Note: the PDK is modified. The flow below ran on IHP SG13G2 with a modified .lib file, in which the cells' delays, pin capacitances and power were randomly rescaled. The results are therefore not those of the original IHP SG13G2. The other PDK files (.lef, .gds, wire RC) are unchanged.

[src/rtl/spi_sched_pkg.sv]
// Shared types and constants for the SPI request scheduler: FSM states,
// SPI command bytes, frame length, request/response field positions.
package spi_sched_pkg;

    typedef enum logic [2:0] {
        ST_IDLE,
        ST_SETUP,
        ST_SEND,
        ST_WAIT,
        ST_HOLD,
        ST_ACK,
        ST_RELEASE
    } state_t;

    localparam logic [7:0]  CMD_RD       = 8'h03;
    localparam logic [7:0]  CMD_WR       = 8'h02;
    localparam int unsigned FRAME_BYTES  = 6;

    localparam int unsigned REQ_RD_BIT   = 0;
    localparam int unsigned REQ_WDAT_LSB = 1;
    localparam int unsigned REQ_ADR_LSB  = 33;
    localparam int unsigned RSP_ADR_LSB  = 0;
    localparam int unsigned RSP_RDAT_LSB = 8;

    // Byte shifted out at frame position idx; reads clock out zeros as data.
    function automatic logic [7:0] frame_byte(input logic [2:0]  idx,
                                              input logic        rd,
                                              input logic [7:0]  adr,
                                              input logic [31:0] wdat);
        case (idx)
            3'd0:    frame_byte = rd ? CMD_RD : CMD_WR;
            3'd1:    frame_byte = adr;
            3'd2:    frame_byte = rd ? 8'h00 : wdat[31:24];
            3'd3:    frame_byte = rd ? 8'h00 : wdat[23:16];
            3'd4:    frame_byte = rd ? 8'h00 : wdat[15:8];
            3'd5:    frame_byte = rd ? 8'h00 : wdat[7:0];
            default: frame_byte = 8'h00;
        endcase
    endfunction

endpackage

[src/rtl/spi_sched_cnt.sv]
// Loadable down-counter with zero flag; shared by the CS setup, CS hold
// and per-byte timeout intervals of the scheduler.
module spi_sched_cnt #(
    parameter int unsigned W = 4
) (
    input  logic         i_clk,
    input  logic         i_rst,
    input  logic         i_load,
    input  logic [W-1:0] i_val,
    input  logic         i_dec,
    output logic         o_zero
);

    logic [W-1:0] r_cnt;

    always_ff @(posedge i_clk) begin
        if (i_rst) begin
            r_cnt <= '0;
        end else if (i_load) begin
            r_cnt <= i_val;
        end else if (i_dec && (r_cnt != '0)) begin
            r_cnt <= r_cnt - 1'b1;
        end
    end

    assign o_zero = (r_cnt == '0);

endmodule

[src/rtl/spi_req_sched.sv]
// Request scheduler: frames one buffered request into CS + six SPI bytes.
// Optional per-byte timeout/abort enabled by defining SPI_SCHED_TIMEOUT_EN.
module spi_req_sched
    import spi_sched_pkg::*;
#(
    parameter int unsigned CS_SETUP = 2,
    parameter int unsigned CS_HOLD  = 2,
    parameter int unsigned TIMEOUT  = 1023
) (
    input  logic        WB_CLK_I,
    input  logic        WB_RST_I,
    input  logic        BUF_STATUS,
    input  logic [40:0] BUF_DATA_I,
    output logic [40:0] BUF_DATA_O,
    output logic        BUF_ACK,
    output logic        SPI_START,
    output logic [7:0]  SPI_TX,
    input  logic [7:0]  SPI_RX,
    input  logic        SPI_DONE,
    output logic        SPI_CS_N,
    output logic        ERR
);

    localparam int unsigned CNT_MAX =
        (TIMEOUT > CS_SETUP) ? ((TIMEOUT > CS_HOLD) ? TIMEOUT : CS_HOLD)
                             : ((CS_SETUP > CS_HOLD) ? CS_SETUP : CS_HOLD);
    localparam int unsigned CW = $clog2(CNT_MAX + 1);

    state_t          r_state, w_next;
    logic [2:0]      r_idx;
    logic [7:0]      r_adr;
    logic [31:0]     r_wdat;
    logic            r_rd;
    logic [31:0]     r_rdata;
    logic [40:0]     r_dout;
    logic            w_cnt_load, w_cnt_dec, w_cnt_zero;
    logic [CW-1:0]   w_cnt_val;
    logic            w_cs_n, w_start, w_ack, w_last;
    logic [7:0]      w_tx;
`ifdef SPI_SCHED_TIMEOUT_EN
    logic            r_err;
    logic            w_timeout;
`endif

    assign w_last = (r_idx == 3'(FRAME_BYTES - 1));

    spi_sched_cnt #(.W(CW)) u_cnt (
        .i_clk  (WB_CLK_I),
        .i_rst  (WB_RST_I),
        .i_load (w_cnt_load),
        .i_val  (w_cnt_val),
        .i_dec  (w_cnt_dec),
        .o_zero (w_cnt_zero)
    );

    always_ff @(posedge WB_CLK_I) begin
        if (WB_RST_I) r_state <= ST_IDLE;
        else          r_state <= w_next;
    end

    always_comb begin
        w_next     = r_state;
        w_cnt_load = 1'b0;
        w_cnt_val  = '0;
        w_cnt_dec  = 1'b0;
        w_cs_n     = 1'b1;
        w_start    = 1'b0;
        w_tx       = '0;
        w_ack      = 1'b0;
`ifdef SPI_SCHED_TIMEOUT_EN
        w_timeout  = 1'b0;
`endif
        case (r_state)
            ST_IDLE: begin
                if (BUF_STATUS) begin
                    w_next     = ST_SETUP;
                    w_cnt_load = 1'b1;
                    w_cnt_val  = CW'(CS_SETUP - 1);
                end
            end
            ST_SETUP: begin
                w_cs_n = 1'b0;
                if (w_cnt_zero) w_next = ST_SEND;
                else            w_cnt_dec = 1'b1;
            end
            ST_SEND: begin
                w_cs_n     = 1'b0;
                w_start    = 1'b1;
                w_tx       = frame_byte(r_idx, r_rd, r_adr, r_wdat);
                w_next     = ST_WAIT;
                w_cnt_load = 1'b1;
                w_cnt_val  = CW'(TIMEOUT - 1);
            end
            ST_WAIT: begin
                w_cs_n = 1'b0;
                // A DONE coinciding with counter expiry completes the byte normally.
                if (SPI_DONE) begin
                    if (w_last) begin
                        w_next     = ST_HOLD;
                        w_cnt_load = 1'b1;
                        w_cnt_val  = CW'(CS_HOLD - 1);
                    end else begin
                        w_next = ST_SEND;
                    end
                end
`ifdef SPI_SCHED_TIMEOUT_EN
                else if (w_cnt_zero) begin
                    w_timeout = 1'b1;
                    w_next    = ST_ACK;
                end else begin
                    w_cnt_dec = 1'b1;
                end
`endif
            end
            ST_HOLD: begin
                w_cs_n = 1'b0;
                if (w_cnt_zero) w_next = ST_ACK;
                else            w_cnt_dec = 1'b1;
            end
            ST_ACK: begin
                w_ack  = 1'b1;
                w_next = ST_RELEASE;
            end
            ST_RELEASE: begin
                if (!BUF_STATUS) w_next = ST_IDLE;
            end
            default: w_next = ST_IDLE;
        endcase
    end

    always_ff @(posedge WB_CLK_I) begin
        if (WB_RST_I) begin
            r_idx   <= '0;
            r_adr   <= '0;
            r_wdat  <= '0;
            r_rd    <= 1'b0;
            r_rdata <= '0;
            r_dout  <= '0;
`ifdef SPI_SCHED_TIMEOUT_EN
            r_err   <= 1'b0;
`endif
        end else begin
            if ((r_state == ST_IDLE) && BUF_STATUS) begin
                r_adr   <= BUF_DATA_I[REQ_ADR_LSB +: 8];
                r_wdat  <= BUF_DATA_I[REQ_WDAT_LSB +: 32];
                r_rd    <= BUF_DATA_I[REQ_RD_BIT];
                r_idx   <= '0;
                r_rdata <= '0;
            end
            if ((r_state == ST_WAIT) && SPI_DONE) begin
                if (r_rd && (r_idx >= 3'd2)) r_rdata <= {r_rdata[23:0], SPI_RX};
                if (!w_last) r_idx <= r_idx + 3'd1;
            end
            if ((r_state == ST_HOLD) && w_cnt_zero) begin
                r_dout <= '0;
                r_dout[RSP_RDAT_LSB +: 32] <= r_rdata;
                r_dout[RSP_ADR_LSB +: 8]   <= r_adr;
            end
`ifdef SPI_SCHED_TIMEOUT_EN
            if (w_timeout) begin
                r_dout <= {1'b0, 32'hFFFF_FFFF, r_adr};
                r_err  <= 1'b1;
            end
`endif
        end
    end

    assign BUF_DATA_O = r_dout;
    assign BUF_ACK    = w_ack;
    assign SPI_START  = w_start;
    assign SPI_TX     = w_tx;
    assign SPI_CS_N   = w_cs_n;
`ifdef SPI_SCHED_TIMEOUT_EN
    assign ERR        = r_err;
`else
    assign ERR        = 1'b0;
`endif

endmodule

[config.mk]
export PLATFORM = ihp-sg13g2
export DESIGN_NAME = spi_req_sched
export DESIGN_NICKNAME = d
export VERILOG_FILES = /design/src/rtl/spi_sched_pkg.sv /design/src/rtl/spi_sched_cnt.sv /design/src/rtl/spi_req_sched.sv
export SDC_FILE = /design/constraint.sdc
export NUM_CORES = 1
export LEC_CHECK = 0
export BUFFER_PORTS_ARGS = -buffer_cell sg13g2_buf_2
export CORE_AREA = 22 22 162 165
export DETAILED_ROUTE_END_ITERATION = 16
export DIE_AREA = 0 0 184 187
export LIB_FILES = /design/modified/sg13g2_stdcell_typ_1p20V_25C.lib
export PLACE_DENSITY = 0.86
export SLEW_MARGIN = 20
export SYNTH_ARGS = -nofsm -noshare
export SYNTH_HDL_FRONTEND = slang
export SYNTH_HIERARCHICAL = 1
export SYNTH_SLANG_ARGS = --single-unit
[constraint.sdc]
create_clock -name WB_CLK_I -period 2.4 [get_ports WB_CLK_I]
set_clock_uncertainty 0.1 [all_clocks]
set_input_delay 0.12 -clock WB_CLK_I [delete_from_list [all_inputs] [get_ports WB_CLK_I]]
set_output_delay 0.12 -clock WB_CLK_I [all_outputs]
set_load 0.005 [all_outputs]
[ihp-sg13g2_excerpts/config.mk]
# Excerpt of ihp-sg13g2/config.mk
# A value set with ?= is a default, which the design's own settings replace.
export DONT_USE_CELLS += \
sg13g2_lgcp_1 \
sg13g2_sighold \
sg13g2_slgcp_1 \
sg13g2_dfrbp_2
export IO_PLACER_V ?= Metal2
export IO_PLACER_H ?= Metal3
export CORE_MARGIN ?= 17.5
export PLACE_DENSITY ?= 0.65
export MIN_ROUTING_LAYER    ?= Metal2
export MAX_ROUTING_LAYER    ?= Metal5
[ihp-sg13g2_excerpts/tech.lef]
# Excerpt of ihp-sg13g2/lef/sg13g2_tech.lef
LAYER Metal1
  TYPE ROUTING ;
  DIRECTION HORIZONTAL ;
  PITCH 0.42 ;
  WIDTH 0.16 ;
END Metal1
LAYER Metal2
  TYPE ROUTING ;
  DIRECTION VERTICAL ;
  PITCH 0.48 ;
  WIDTH 0.20 ;
END Metal2
LAYER Metal3
  TYPE ROUTING ;
  DIRECTION HORIZONTAL ;
  PITCH 0.42 ;
  WIDTH 0.20 ;
END Metal3
LAYER Metal4
  TYPE ROUTING ;
  DIRECTION VERTICAL ;
  PITCH 0.48 ;
  WIDTH 0.20 ;
END Metal4
LAYER Metal5
  TYPE ROUTING ;
  DIRECTION HORIZONTAL ;
  PITCH 0.42 ;
  WIDTH 0.20 ;
END Metal5
# Excerpt of ihp-sg13g2/lef/sg13g2_stdcell.lef
SITE CoreSite
  CLASS CORE ;
  SIZE 0.48 BY 3.78 ;
END CoreSite
[ihp-sg13g2_excerpts/setRC.tcl]
# Excerpt of ihp-sg13g2/setRC.tcl
# Resistance in kohm and capacitance in pF, per um of wire. Final timing uses extracted values instead.
set_layer_rc -layer Metal2 -resistance 2.53519E-03 -capacitance 1.69121E-04
set_layer_rc -layer Metal3 -resistance 1.54329E-03 -capacitance 1.82832E-04
set_layer_rc -layer Metal4 -resistance 6.31424E-04 -capacitance 1.66454E-04
set_layer_rc -layer Metal5 -resistance 6.84051E-04 -capacitance 8.57431E-05
set_wire_rc -signal -resistance 2.07259E-03 -capacitance 1.73072E-04
set_wire_rc -clock -resistance 2.48603E-03 -capacitance 1.44812E-04
[ihp-sg13g2_excerpts/modified/cells.lib]
/* modified .lib (not the original values) */
/* Excerpt of the modified library that the flow read. Cells: for some kinds of gate, the type with
   the most instances after synthesis (run 1). It also covers part of the worst setup path after
   synthesis (run 1). Some of that path's arcs have their delay table, with only the index points
   near the path's slews and loads. Of an arc's conditions, only those that set its delay on the
   path are kept. The other tables are samples, cut to their first index points. Other cells,
   attributes and tables are omitted. */
/* /design/modified/sg13g2_stdcell_typ_1p20V_25C.lib (modified) */
library (sg13g2_stdcell_typ_1p20V_25C) {
  delay_model : table_lookup;
  capacitive_load_unit (1,pf);
  leakage_power_unit : "1pW";
  time_unit : "1ns";
  voltage_unit : "1V";
  nom_voltage : 1.2;
  power_lut_template (POWER_7x7ds1) {
    variable_1 : input_transition_time;
    variable_2 : total_output_net_capacitance;
  }
  lu_table_template (TIMING_DELAY_7x7ds1) {
    variable_1 : input_net_transition;
    variable_2 : total_output_net_capacitance;
  }
  power_lut_template (passive_POWER_7x1ds1) {
    variable_1 : input_transition_time;
  }
  cell (sg13g2_a21oi_1) {
    area : 9.072;
    cell_leakage_power : 95.0159;
    pin (Y) {
      direction : "output";
      function : "!((A1*A2)+B1)";
      timing () {
        related_pin : "A2";
        timing_sense : negative_unate;
        timing_type : combinational;
        cell_rise (TIMING_DELAY_7x7ds1) {
          index_1 ("0.0186, 0.0966");
          index_2 ("0.001, 0.0234, 0.039");
          values ( \
            "0.0324178, 0.110006, 0.163311", \
            "0.0490435, 0.129586, 0.182974" \
          );
        }
      }
      internal_power () {
        related_pin : "B1";
        rise_power (POWER_7x7ds1) {
          index_1 ("0.0186, 0.0966, 0.174");
          index_2 ("0.001, 0.0234");
          values ( \
            "0.00432137, 0.00518357", \
            "0.00420683, 0.00470402", \
            "0.00450357, 0.00455651" \
          );
        }
      }
    }
    pin (A1) {
      direction : "input";
      capacitance : 0.00373726;
    }
    pin (A2) {
      direction : "input";
      capacitance : 0.00378137;
    }
    pin (B1) {
      direction : "input";
      capacitance : 0.00356908;
    }
  }
  cell (sg13g2_and2_1) {
    area : 9.072;
    cell_leakage_power : 156.875;
    pin (X) {
      direction : "output";
      function : "(A*B)";
    }
    pin (A) {
      direction : "input";
      capacitance : 0.00279682;
    }
    pin (B) {
      direction : "input";
      capacitance : 0.00278973;
    }
  }
  cell (sg13g2_and3_1) {
    area : 12.7008;
    pin (X) {
      direction : "output";
      function : "(A*B*C)";
      timing () {
        related_pin : "C";
        timing_sense : positive_unate;
        timing_type : combinational;
        cell_fall (TIMING_DELAY_7x7ds1) {
          index_1 ("0.0186, 0.0966");
          index_2 ("0.001, 0.0234, 0.039");
          values ( \
            "0.0352536, 0.0651821, 0.0832152", \
            "0.054875, 0.08517, 0.103273" \
          );
        }
      }
    }
    pin (A) {
      direction : "input";
      capacitance : 0.00278929;
    }
    pin (B) {
      direction : "input";
      capacitance : 0.00276585;
    }
    pin (C) {
      direction : "input";
      capacitance : 0.00277473;
    }
  }
  cell (sg13g2_buf_1) {
    area : 7.2576;
    cell_leakage_power : 111.42;
    pin (X) {
      direction : "output";
      function : "A";
      timing () {
        related_pin : "A";
        timing_sense : positive_unate;
        timing_type : combinational;
        cell_rise (TIMING_DELAY_7x7ds1) {
          index_1 ("0.0186, 0.0966, 0.174");
          index_2 ("0.001, 0.0234, 0.039");
          values ( \
            "0.0328026, 0.0761079, 0.104868", \
            "0.054763, 0.0984905, 0.127298", \
            "0.0685001, 0.112714, 0.141466" \
          );
        }
      }
    }
    pin (A) {
      direction : "input";
      capacitance : 0.00278397;
    }
  }
  cell (sg13g2_dfrbpq_1) {
    area : 48.9888;
    cell_leakage_power : 408.413;
    pin (Q) {
      direction : "output";
      function : "IQ";
      timing () {
        related_pin : "CLK";
        timing_sense : non_unate;
        timing_type : rising_edge;
        cell_fall (TIMING_DELAY_7x7ds1) {
          index_1 ("0.0186, 0.0966");
          index_2 ("0.001, 0.0234");
          values ( \
            "0.134228, 0.181933", \
            "0.166948, 0.214762" \
          );
        }
      }
    }
    pin (CLK) {
      direction : "input";
      capacitance : 0.0034621;
      internal_power () {
        rise_power (passive_POWER_7x1ds1) {
          index_1 ("0.0186, 0.0966");
          values ( \
            "0.0174539, 0.0168436" \
          );
        }
      }
    }
    pin (D) {
      direction : "input";
      capacitance : 0.00177452;
    }
    pin (RESET_B) {
      direction : "input";
      capacitance : 0.00635832;
    }
    ff (IQ,IQN) {
      clear : "RESET_B'";
      clocked_on : "CLK";
      next_state : "D";
    }
  }
  cell (sg13g2_inv_1) {
    area : 5.4432;
    cell_leakage_power : 97.0249;
    pin (Y) {
      direction : "output";
      function : "!(A)";
      timing () {
        related_pin : "A";
        timing_sense : negative_unate;
        timing_type : combinational;
        cell_rise (TIMING_DELAY_7x7ds1) {
          index_1 ("0.0186, 0.0966, 0.174");
          index_2 ("0.001, 0.0234");
          values ( \
            "0.0131614, 0.054334", \
            "0.0254934, 0.0815226", \
            "0.031654, 0.103059" \
          );
        }
      }
    }
    pin (A) {
      direction : "input";
      capacitance : 0.00278143;
    }
  }
  cell (sg13g2_mux2_1) {
    area : 18.144;
    cell_leakage_power : 403.996;
    pin (X) {
      direction : "output";
      function : "(!S*A0)+(S*A1)";
      timing () {
        related_pin : "S";
        timing_sense : positive_unate;
        timing_type : combinational;
        when : "(!A0 * A1)";
        cell_fall (TIMING_DELAY_7x7ds1) {
          index_1 ("0.0186, 0.0966");
          index_2 ("0.001, 0.0234");
          values ( \
            "0.062774, 0.10098", \
            "0.0804576, 0.118796" \
          );
        }
      }
    }
    pin (A0) {
      direction : "input";
      capacitance : 0.00269713;
    }
    pin (A1) {
      direction : "input";
      capacitance : 0.00279807;
    }
    pin (S) {
      direction : "input";
      capacitance : 0.0048988;
    }
  }
  cell (sg13g2_nand2_1) {
    area : 7.2576;
    cell_leakage_power : 68.2463;
    pin (Y) {
      direction : "output";
      function : "!(A*B)";
      internal_power () {
        related_pin : "B";
        rise_power (POWER_7x7ds1) {
          index_1 ("0.0186, 0.0966, 0.174");
          index_2 ("0.001, 0.0234");
          values ( \
            "0.00306904, 0.00330117", \
            "0.00282902, 0.00308699", \
            "0.00301206, 0.00298997" \
          );
        }
      }
    }
    pin (A) {
      direction : "input";
      capacitance : 0.00334768;
    }
    pin (B) {
      direction : "input";
      capacitance : 0.00345462;
    }
  }
  cell (sg13g2_nand2_2) {
    area : 10.8864;
    pin (Y) {
      direction : "output";
      function : "!(A*B)";
      timing () {
        related_pin : "B";
        timing_sense : negative_unate;
        timing_type : combinational;
        cell_fall (TIMING_DELAY_7x7ds1) {
          index_1 ("0.0186, 0.0966, 0.174");
          index_2 ("0.001, 0.0468");
          values ( \
            "0.0248195, 0.0985569", \
            "0.0424431, 0.125913", \
            "0.0523375, 0.14926" \
          );
        }
      }
    }
    pin (A) {
      direction : "input";
      capacitance : 0.00648628;
    }
    pin (B) {
      direction : "input";
      capacitance : 0.00662723;
    }
  }
  cell (sg13g2_nor3_1) {
    area : 9.072;
    cell_leakage_power : 131.216;
    pin (Y) {
      direction : "output";
      function : "!(A+B+C)";
      timing () {
        related_pin : "B";
        timing_sense : negative_unate;
        timing_type : combinational;
        cell_fall (TIMING_DELAY_7x7ds1) {
          index_1 ("0.0966, 0.174, 0.3294, 0.6408");
          index_2 ("0.001, 0.0234");
          values ( \
            "0.0338735, 0.0752831", \
            "0.0435455, 0.0968101", \
            "0.0564097, 0.129234", \
            "0.0732244, 0.176461" \
          );
        }
      }
      timing () {
        related_pin : "C";
        timing_sense : negative_unate;
        timing_type : combinational;
        cell_rise (TIMING_DELAY_7x7ds1) {
          index_1 ("0.0186, 0.0966");
          index_2 ("0.001, 0.0234");
          values ( \
            "0.0335317, 0.156101", \
            "0.0487561, 0.174045" \
          );
        }
      }
    }
    pin (A) {
      direction : "input";
      capacitance : 0.00280021;
    }
    pin (B) {
      direction : "input";
      capacitance : 0.0028107;
    }
    pin (C) {
      direction : "input";
      capacitance : 0.00269585;
    }
  }
  cell (sg13g2_o21ai_1) {
    area : 9.072;
    cell_leakage_power : 210.222;
    pin (Y) {
      direction : "output";
      function : "!((A1+A2)*B1)";
      timing () {
        related_pin : "A1";
        timing_sense : negative_unate;
        timing_type : combinational;
        cell_rise (TIMING_DELAY_7x7ds1) {
          index_1 ("0.0186, 0.0966");
          index_2 ("0.001, 0.0234");
          values ( \
            "0.0427786, 0.143121", \
            "0.0610229, 0.16386" \
          );
        }
      }
    }
    pin (A1) {
      direction : "input";
      capacitance : 0.00441673;
    }
    pin (A2) {
      direction : "input";
      capacitance : 0.00437619;
    }
    pin (B1) {
      direction : "input";
      capacitance : 0.00420462;
    }
  }
  cell (sg13g2_or2_1) {
    area : 9.072;
    cell_leakage_power : 102.257;
    pin (X) {
      direction : "output";
      function : "(A+B)";
      timing () {
        related_pin : "A";
        timing_sense : positive_unate;
        timing_type : combinational;
        cell_rise (TIMING_DELAY_7x7ds1) {
          index_1 ("0.0186, 0.0966");
          index_2 ("0.001, 0.0234, 0.039");
          values ( \
            "0.0394567, 0.0856387, 0.116042", \
            "0.0654713, 0.11202, 0.14246" \
          );
        }
      }
    }
    pin (A) {
      direction : "input";
      capacitance : 0.00251812;
    }
    pin (B) {
      direction : "input";
      capacitance : 0.00234306;
    }
  }
  cell (sg13g2_tiehi) {
    area : 7.2576;
    cell_leakage_power : 54.5821;
    pin (L_HI) {
      direction : "output";
      function : "1";
    }
  }
  cell (sg13g2_xnor2_1) {
    area : 14.5152;
    cell_leakage_power : 237.616;
    pin (Y) {
      direction : "output";
      function : "!(A^B)";
      timing () {
        related_pin : "A";
        timing_sense : non_unate;
        timing_type : combinational;
        cell_rise (TIMING_DELAY_7x7ds1) {
          index_1 ("0.0186, 0.0966, 0.174");
          index_2 ("0.001, 0.0234, 0.039");
          values ( \
            "0.0511323, 0.17523, 0.259766", \
            "0.0770215, 0.205468, 0.290346", \
            "0.0931044, 0.231585, 0.317196" \
          );
        }
      }
    }
    pin (A) {
      direction : "input";
      capacitance : 0.00736454;
    }
    pin (B) {
      direction : "input";
      capacitance : 0.00666569;
    }
  }
}
# results with the modified .lib
## Use of the excerpt's cells after synthesis (run 1)

Cells by type:

| library cell | count | total area (um2) |
|---|---|---|
| nand2_1 | 201 | 1458.8 |
| dfrbpq_1 | 129 | 6319.6 |
| a21oi_1 | 128 | 1161.2 |
| buf_1 | 20 | 145.2 |
| inv_1 | 18 | 98.0 |
| o21ai_1 | 16 | 145.2 |
| nor3_1 | 11 | 99.8 |
| and2_1 | 8 | 72.6 |
| mux2_1 | 5 | 90.7 |
| or2_1 | 4 | 36.3 |
| xnor2_1 | 2 | 29.0 |
| and3_1 | 2 | 25.4 |
| nand2_2 | 2 | 21.8 |
| tiehi | 2 | 14.5 |
| types not in the excerpt (23) | 165 | 2042.9 |
| total | 713 | 11760.8 |

## Cell delays on the worst setup path before layout (run 1)

No wires, ideal clock.

- Path kind: flip-flop to flip-flop
- Clock arrival at the launching flip-flop: 0.0000 ns

Arc by arc:

| library cell | pins | transitions | input transition (ns) | load capacitance (pF) | cell delay (ns) |
|---|---|---|---|---|---|
| dfrbpq_1 | CLK to Q | rise to fall | 0.0000 | 0.0196 | 0.1660 |
| nor4_2 | A to Y | fall to rise | 0.0589 | 0.0170 | 0.1345 |
| nand2_2 | B to Y | rise to fall | 0.1240 | 0.0206 | 0.0836 |
| nor3_1 | C to Y | fall to rise | 0.0644 | 0.0216 | 0.1570 |
| nor3_1 | B to Y | rise to fall | 0.1850 | 0.0082 | 0.0620 |
| nor2b_1 | B_N to Y | fall to fall | 0.0417 | 0.0209 | 0.0715 |
| and3_1 | C to X | fall to fall | 0.0469 | 0.0122 | 0.0574 |
| mux2_1 | S to X | fall to fall | 0.0252 | 0.0037 | 0.0689 |
| a21oi_1 | A2 to Y | fall to rise | 0.0216 | 0.0018 | 0.0357 |

- Arrival: 0.8365 ns
- Required time: 2.1977 ns
- Slack: 1.3612 ns

# results with the modified .lib
==> impl_metrics.ini, run 1 <==
[floorplanning]
dieHeight_um = 187
taps = 0
rows = 37
fp.dieArea_um2 = 34400
die_width_um = 184
io_pins = 106
core_um2 = 19500
initial_core_util_pct = 60.2

[pwr]
p_switching_w = 0.00143
seqPwrFrac_pct = 47.4
power.internal_w = 0.00905
power_density_nw_per_um2 = 673
combPwrFrac_pct = 8.0
leakagePower_nw = 356
switching_share_pct = 13.7
pwr-share-clk_pct = 44.6
peakVddDrop_v = 0.0159

[cts]
path_clk_slew_ns = 0.02
cts_htree_levels = 5
clock_latency_ns = 0.25
cts_tree = built
cts_root_buf = buf_8
clock_path_buffers = 3
cts_buffers = 49
cts.sinks = 129
postCtsSetupRepairBufs = 0

[sta]
drv_slew = 0
post-route-period-util_pct = 59.9
finalHoldViolations = 0
finalSetupTns_ns = 0
drv_fanout = 1
max-slew-margin-rel_pct = 82.8
min_period_ns = 1.44
setup_viol = 0
fin_ws_ns = 0.963
clock.fmax_mhz = 696
worstMarginPinSlew_ns = 0.432
grt_setup_unrepaired = false

[critical_path]
start_kind = flip-flop
cp.required_ns = 2.44
slowest_delay_ns = 0.24
critPathMostFrequentCell = buf_1
critPathKind = flip-flop to flip-flop
arrival_ns = 1.48
cp_max_fo = 7
path_cells = nor4_2 > nand2_2 > nor3_1 > nand3_1 > buf_1 > buf_1 > nand2_1 > a21oi_1
slowest_stage = nand3_1
rrSetupSlack_ns = 0.96
end_kind = flip-flop

[run_status]
status = finished with violations
violations = fanout limit

[cells_and_area]
area_growth_pct = 32.4
n_antenna_cell = 0
drive_gt1_share_pct = 15.5
postLayoutCoreUtil_pct = 79.7
nets = 1107

[logic_synthesis]
yosysUniqueCellTypes = 37
synthTopCellsByCount = nand2_1 (201), dfrbpq_1 (129), a21oi_1 (128)
synth_most_common_cell = nand2_1
yosysTopAreaCell = dfrbpq_1
synth_warnings = 4
synth_area_per_cell_um2 = 16.5
ys_seq_area_share_pct = 53.7
synth_top_area_share_pct = 53.7
synth-main-ff-cell = dfrbpq_1
ys_ff_latch = 129
synthTopCellsByArea = dfrbpq_1 (54%), nand2_1 (12%), a21oi_1 (9.9%)
syn_area_um2 = 11800
post_synth_inst_count = 713

[routing]
antenna_left = 0
routed-wl-metal4_mm = 1.65
routed_wl_mm = 26.8
vias = 6147
dr.pass1.iters = 4
wl_per_cell_um = 25.4
drt-vias-per-instance = 5.84
metal2_length_mm = 14.4
remaining_drc_errors = 0
drt_iter0_markers = 349
wl_metal3_mm = 10.8

[grt]
grt_antenna_before_repair = 0
grt_pass1_vias = 6161
grt-ovfl-total = 0
grt_pass1_wl_mm = 41.8
grtUsageTotal_pct = 10.7
grt_max_degree = 17

[worst_hold_path]
hold_path_class = flip-flop to flip-flop

[place]
hpwl_mm = 17.6
io_buffers = 103
dp_slack_ns = 0.988
gp_congestion = 0.557

[run]
drv_cap = 0
## flip-flops by register name, indices dropped and copies added (netlist names)
register / flops
r_adr: 8
r_wdat: 32
r_rdata: 32
r_idx: 3
u_cnt/r_cnt: 10
r_rd: 1
r_state: 3
BUF_DATA_O: 40
## cell usage in the layout, fill, tap and decap left out, types with 7 or more instances in the layout
master,count
a21oi_1,128
and2_1,8
buf_1,67
nand3_1,61
nor3_1,11
nor2_1,9
buf_16,16
nand4_1,8
buf_8,33
o21ai_1,16
dlygate4sd3_1,53
dfrbpq_1,129
inv_1,18
buf_2,104
tiehi,129
a221oi_1,7
nand2_1,201
## power groups by stage
stage / sequential (W) / combinational (W) / clock (W)
3_5_place_dp: 0.00499 / 0.000706 / 0
5_1_grt: 0.00498 / 0.000901 / 0.00479
3_3_place_gp: 0.00499 / 0.000695 / 0
4_1_cts: 0.00497 / 0.000812 / 0.00468
6_report: 0.00497 / 0.000838 / 0.00467
2_1_floorplan: 0.00497 / 0.000642 / 0
## final cells by class
type / instances / area, um2
clock buffer: 50 / 1510
multi-input combinational: 502 / 4410
timing repair buffer: 223 / 2290
sequential: 129 / 6320
inverter: 18 / 98.0
tie: 131 / 951
fill: 708 / 3960
## metrics by stage
stage	std cells	total power (W)	cell area, um2	hold WS [ns]
after floorplan	841	0.00561	12700	0.0622
final	1053	0.0105	15600	0.134
after global routing	1053	0.0107	15600	0.127
after detailed placement	950	0.00570	13200	0.131
after global placement	950	0.00568	13200	0.130
after CTS	1053	0.0105	15600	0.121
## kinds of logic (layout without fill, tap and decap cells)
logic type / count (synthesis) / in the layout / synth area share [%]
flip-flops: 129 / 129 / 53.7
other: 3 / 131 / 0.185
AO/OA/AOI/OAI: 161 / 161 / 13.0
buffers and inverters: 79 / 291 / 8.59
AND/OR/NAND/NOR: 334 / 334 / 23.5
multiplexers: 5 / 5 / 0.771
XOR/XNOR: 2 / 2 / 0.247
## critical path, delay by kind of cell, from the launching register on
family,cells,cell delay [ns]
buf+inv,2,0.25
simple gates,5,0.74
compound gates,1,0.05
flops,1,0.19
## final timing paths
check / cells after the start / endpoint / startpoint
worst max-delay path: 8 / BUF_DATA_O[15] / u_cnt/r_cnt[2]
worst min-delay path: 2 / BUF_DATA_O[23] / BUF_DATA_O[23]
worst min register to register: 2 / BUF_DATA_O[23] / BUF_DATA_O[23]
worst max register to register: 8 / BUF_DATA_O[15] / u_cnt/r_cnt[2]
## routing by layer
layer / track usage (%) / part of all wire (%)
Metal4: 0.402 / 6.1
Metal3: 15.0 / 40
Metal5: 0 / 0
Metal2: 29.3 / 54
## timing repair
action	4_1_cts	5_1_grt
hold buffers	53	0
gates resized for setup	0	0
hold endpoints to repair	63	0
No activity file was read; power rests on OpenSTA's default activity.
==> inputs of run 2 (changes only) <==
CORE_AREA = 22 22 167 170   (was 22 22 162 165)
DIE_AREA = 0 0 189 192   (was 0 0 184 187)
PLACE_DENSITY = 0.81   (was 0.86)
clock period = 1.5 ns   (was 2.4 ns; I/O delays follow)
# results with the modified .lib
==> run 2 against run 1 <==
Against the previous run:
- the run still ends with fanout limit unresolved
- first-iteration DRC count shrank 3.2%
- worst hold slack lost 0.039 ns
- wire length shrank 4.8%
- combinational power grew 61%
- clock power grew 60%
- utilization shrank 4.2 points
- final area grew 0.57%
- sequential power grew 60%
- via count shrank 4.0%
- clock-buffer cell count is the same
- global-route usage shrank 1.1 points
- register-to-register slack lost 0.79 ns
- critical path type unchanged
==> impl_metrics.ini, run 2 (synthesis results as in run 1) <==
[pwr]
p_total_w = 0.0168
peakVddDrop_v = 0.0373
leakagePower_nw = 406
power_density_nw_per_um2 = 1070

[critical_path]
end_kind = flip-flop
slowest_stage = nor3_1
critPathMostFrequentCell = buf_1
path_cells = nor4_2 > nand2_2 > nor3_1 > and3_1 > buf_1 > buf_1 > nand2_1 > a21oi_1
cp_max_fo = 8
start_kind = flip-flop
crit_buf_inv = 2
slowest_delay_ns = 0.20
cp_top_family = simple AND/OR/NAND/NOR gates
arrival_ns = 1.37
critPathKind = flip-flop to flip-flop
cp.required_ns = 1.54

[floorplanning]
die_width_um = 189
rows = 38
core_um2 = 20800
taps = 0
dieHeight_um = 192
fp.dieArea_um2 = 36300
initial_core_util_pct = 56.7
io_pins = 106

[grt]
grt_pass1_wl_mm = 40.1
grt-ovfl-total = 0
grtUsageTotal_pct = 9.56
grt_antenna_before_repair = 0
grt_pass1_vias = 6046
grt_max_degree = 17

[cts]
postCtsSetupRepairBufs = 0
cts_root_buf = buf_8
post_cts_resized = 0
clock_latency_ns = 0.25
cts_htree_levels = 5
clock_path_buffers = 3
cts_tree = built
cts.sinks = 129
path_clk_slew_ns = 0.02
cts_buffers = 49

[routing]
drt-vias-per-instance = 5.54
remaining_drc_errors = 0
antenna_left = 0
drt_iter0_markers = 338
dr.pass1.iters = 5
wl_per_cell_um = 24.0
routed_wl_mm = 25.5
vias = 5899

[sta]
fin_ws_ns = 0.175
max-slew-margin-rel_pct = 90.6
min_period_ns = 1.33
setup_viol = 0
holdWs_ns = 0.0949
worstMarginPinSlew_ns = 0.235
drv_fanout = 1
drv_slew = 0
finalSetupTns_ns = 0
grt_setup_unrepaired = false
post-route-period-util_pct = 88.3
clock.fmax_mhz = 755
finalHoldViolations = 0

[cells_and_area]
mostFrequentLayoutCell = nand2_1
largest_reg_flops = 40
area_growth_pct = 33.2
drive_gt1_share_pct = 15.3
mostFrequentLayoutCells = nand2_1 (201), dfrbpq_1 (129), tiehi (129), a21oi_1 (128), buf_2 (104)
multi_input_area_um2 = 4410
fillers = 874
finalNonFillerCells = 1064
nets = 1118
regArea_um2 = 6320
n_antenna_cell = 0

[place]
dp.cells = 960
hpwl_mm = 18.1
dp_slack_ns = 0.203
io_buffers = 103
gp_congestion = 0.550

[run]
drv_cap = 0

[run_status]
violations = fanout limit
status = finished with violations

[worst_hold_path]
hold_path_class = input port to flip-flop
run 2: changes by cell type in the layout (fill, tap and decap cells not counted):
cell / before / now
dlygate4sd3_1: 53 / 54
buf_1: 67 / 77
run 2: timing repair:
action                                  CTS  global route
endpoints found under the setup margin    0             0
hold buffers                             54             0
endpoints found under the hold margin    70             0
run 2: layout make-up:
| type | instances | area share, % |
|---|---|---|
| Sequential cell | 129 | 40.3 |
| Tie cell | 131 | 6.07 |
| Inverter | 18 | 0.625 |
| Clock buffer | 50 | 9.66 |
| Multi-Input combinational cell | 502 | 28.1 |
| Timing Repair Buffer | 234 | 15.2 |
run 2: worst register-to-register path, stage delays in order, from the launching register on:
cell and delay, ns:
dfrbpq_1 0.19, nor4_2 0.17, nand2_2 0.12, nor3_1 0.20
and3_1 0.16, buf_1 0.10, buf_1 0.09, nand2_1 0.06
a21oi_1 0.04
run 2: metrics by stage:
stage | utilization [%] | instance area (um2)
global route | 75.5 | 15700
CTS | 75.5 | 15700
finish | 75.5 | 15700
floorplan | - | 12700
detailed placement | 63.9 | 13300
global placement | 63.9 | 13300
run 2: path summary, 6_finish.rpt:
kind | slack [ns] | end | from | cells after the start
hold / removal | 0.09 | r_wdat[9] | BUF_DATA_I[10] | 4
setup reg to reg | 0.17 | BUF_DATA_O[12] | u_cnt/r_cnt[2] | 8
setup / recovery | 0.17 | BUF_DATA_O[12] | u_cnt/r_cnt[2] | 8
hold reg to reg | 0.14 | BUF_DATA_O[32] | r_rdata[24] | 2
run 2: layer usage:
| metal | share of wire [%] | routed length, um | vias up | GRT usage [%] |
|---|---|---|---|---|
| Metal5 | 0.13 | 32 | - | 0 |
| Metal4 | 3.0 | 765 | 6 | 0.0877 |
| Metal3 | 42 | 10700 | 127 | 14.0 |
| Metal2 | 55 | 14000 | 2679 | 25.6 |
| Metal1 | - | - | 3087 | - |
run 2: where the power goes:
group / switching (W) / internal, W / total (W)
logic: 0.000670 / 0.000680 / 0.00135
clock network: 0.00149 / 0.00598 / 0.00747
registers: 0.000130 / 0.00784 / 0.00796
==> inputs of run 3 (changes only) <==
CORE_AREA = 22 22 191 194   (was 22 22 167 170)
DIE_AREA = 0 0 213 216   (was 0 0 189 192)
PLACE_DENSITY = unset   (was 0.81)
# results with the modified .lib
==> run 3 against run 2 <==
Against the previous run:
- global-route usage fell by 2.4 points
- clock-buffer cell count stayed put
- utilization down 21 points
- non-clock buffer count down 1
- the run still ends with fanout limit unresolved
- largest power group unchanged
==> impl_metrics.ini, run 3 (synthesis results as in run 1) <==
[cts]
cts_htree_levels = 5
postCtsSetupRepairBufs = 0
clock_latency_ns = 0.25
cts_root_buf = buf_8
path_clk_slew_ns = 0.02
post_cts_resized = 0
cts.sinks = 129
clock_path_buffers = 3
cts_tree = built
hold_buffers = 54
cts_buffers = 49

[routing]
vias = 5665
routed_wl_mm = 24.5
antenna_left = 0
remaining_drc_errors = 0
wl_per_cell_um = 23.1
drt_iter0_markers = 309
dr.pass1.iters = 4
drt-vias-per-instance = 5.33

[critical_path]
slowest_delay_ns = 0.26
r2r-start = u_cnt/r_cnt[2]
r2r-end = r_state[1]
slowest_stage = dlygate4sd3_1
end_kind = flip-flop
ff2ff_path_depth = 7
rrSetupSlack_ns = 0.24
path_cells = nor4_2 > nand2_2 > nor3_1 > buf_1 > o21ai_1 > a221oi_1 > dlygate4sd3_1
cp_top_family = simple AND/OR/NAND/NOR gates
crit_buf_inv = 2
start_kind = flip-flop
cp.required_ns = 1.55
critPathKind = flip-flop to flip-flop
arrival_ns = 1.32
cp_max_fo = 6

[pwr]
power_density_nw_per_um2 = 1070
p_total_w = 0.0168
peakVddDrop_v = 0.0180
leakagePower_nw = 856

[place]
io_buffers = 103
gp_congestion = 0.545
hpwl_mm = 17.9

[grt]
grt_antenna_before_repair = 0
grtUsageTotal_pct = 7.20
grt-ovfl-total = 0
grt_pass1_wl_mm = 38.4
grt_max_degree = 17
grt_pass1_vias = 5858

[worst_hold_path]
holdPathStages = 4
hp-start = SPI_RX[7]
min_to = r_rdata[7]
hold_path_class = input port to flip-flop

[sta]
min_period_ns = 1.26
grt_setup_unrepaired = false
post-route-period-util_pct = 84.1
max-slew-margin-rel_pct = 89.5
drv_fanout = 1
clock.fmax_mhz = 792
drv_slew = 0
worstMarginPinSlew_ns = 0.264
setup_viol = 0
finalSetupTns_ns = 0
finalHoldViolations = 0

[cells_and_area]
fillers = 1575
largest_reg_flops = 40
nets = 1117
area_growth_pct = 33.2
mostFrequentLayoutCells = nand2_1 (201), dfrbpq_1 (129), tiehi (129), a21oi_1 (128), buf_2 (107)
n_antenna_cell = 0
drive_gt1_share_pct = 15.7
mostFrequentLayoutCell = nand2_1

[floorplanning]
io_pins = 106
fp.dieArea_um2 = 46000
rows = 45
core_um2 = 28700
dieHeight_um = 216
die_width_um = 213
taps = 0
initial_core_util_pct = 41.0

[run_status]
status = finished with violations
violations = fanout limit

[run]
drv_cap = 0
==> run 3: changes by cell type in the layout (fill, tap and decap cells not counted) <==
cell | previous run | this run
buf_1 | 77 | 72
buf_2 | 104 | 107
buf_4 | 0 | 1
==> run 3: tightest hold or removal path, stage by stage <==
cell and delay [ns]:
dlygate4sd3_1 0.24, buf_2 0.05, nand2_1 0.02, a21oi_1 0.03
==> run 3: how the worst max path moves through the flow <==
stage	startpoint	end	cells after the start
after floorplan	u_cnt/r_cnt[2]	u_cnt/r_cnt[6]	8
after global placement	u_cnt/r_cnt[2]	BUF_DATA_O[23]	8
after detailed placement	u_cnt/r_cnt[6]	BUF_DATA_O[19]	8
after CTS	r_idx[0]	SPI_TX[6]	7
after global routing	r_idx[0]	SPI_TX[6]	7
final	u_cnt/r_cnt[2]	r_state[1]	7
==> run 3: cell type report <==
class	instances	area [um2]	area share (%)
clock buffers	50	1510	9.66
inverters	18	98.0	0.625
multi-input cells	502	4410	28.1
flip-flops and latches	129	6320	40.3
tie cells	131	951	6.07
repair buffers	233	2380	15.2
==> run 3: metal layers <==
metal	global-route usage, %	wire length [um]	vias up	share of wire [%]
Metal5	0	0	-	0
Metal4	0.0760	540	0	2.2
Metal3	11.1	10400	85	42
Metal2	18.4	13600	2491	55
Metal1	-	-	3089	-
==> run 3: metrics by stage <==
| step | util (%) | hold slack, ns | instance area, um2 | setup WS (ns) | cells |
|---|---|---|---|---|---|
| 6_report | 54.7 | 0.0870 | 15700 | 0.238 | 1063 |
| 3_5_place_dp | 46.3 | 0.0951 | 13300 | 0.284 | 959 |
| 2_1_floorplan | - | 0.0172 | 12700 | 0.461 | 841 |
| 4_1_cts | 54.7 | 0.0586 | 15700 | 0.233 | 1063 |
| 5_1_grt | 54.7 | 0.0563 | 15700 | 0.152 | 1063 |
| 3_3_place_gp | 46.3 | 0.0927 | 13300 | 0.349 | 959 |
==> run 3: report_power, final <==
part	internal [W]	switching [W]
registers	0.00783	0.000121
logic	0.000698	0.000650
clock network	0.00598	0.00151
total	0.0145	0.00228
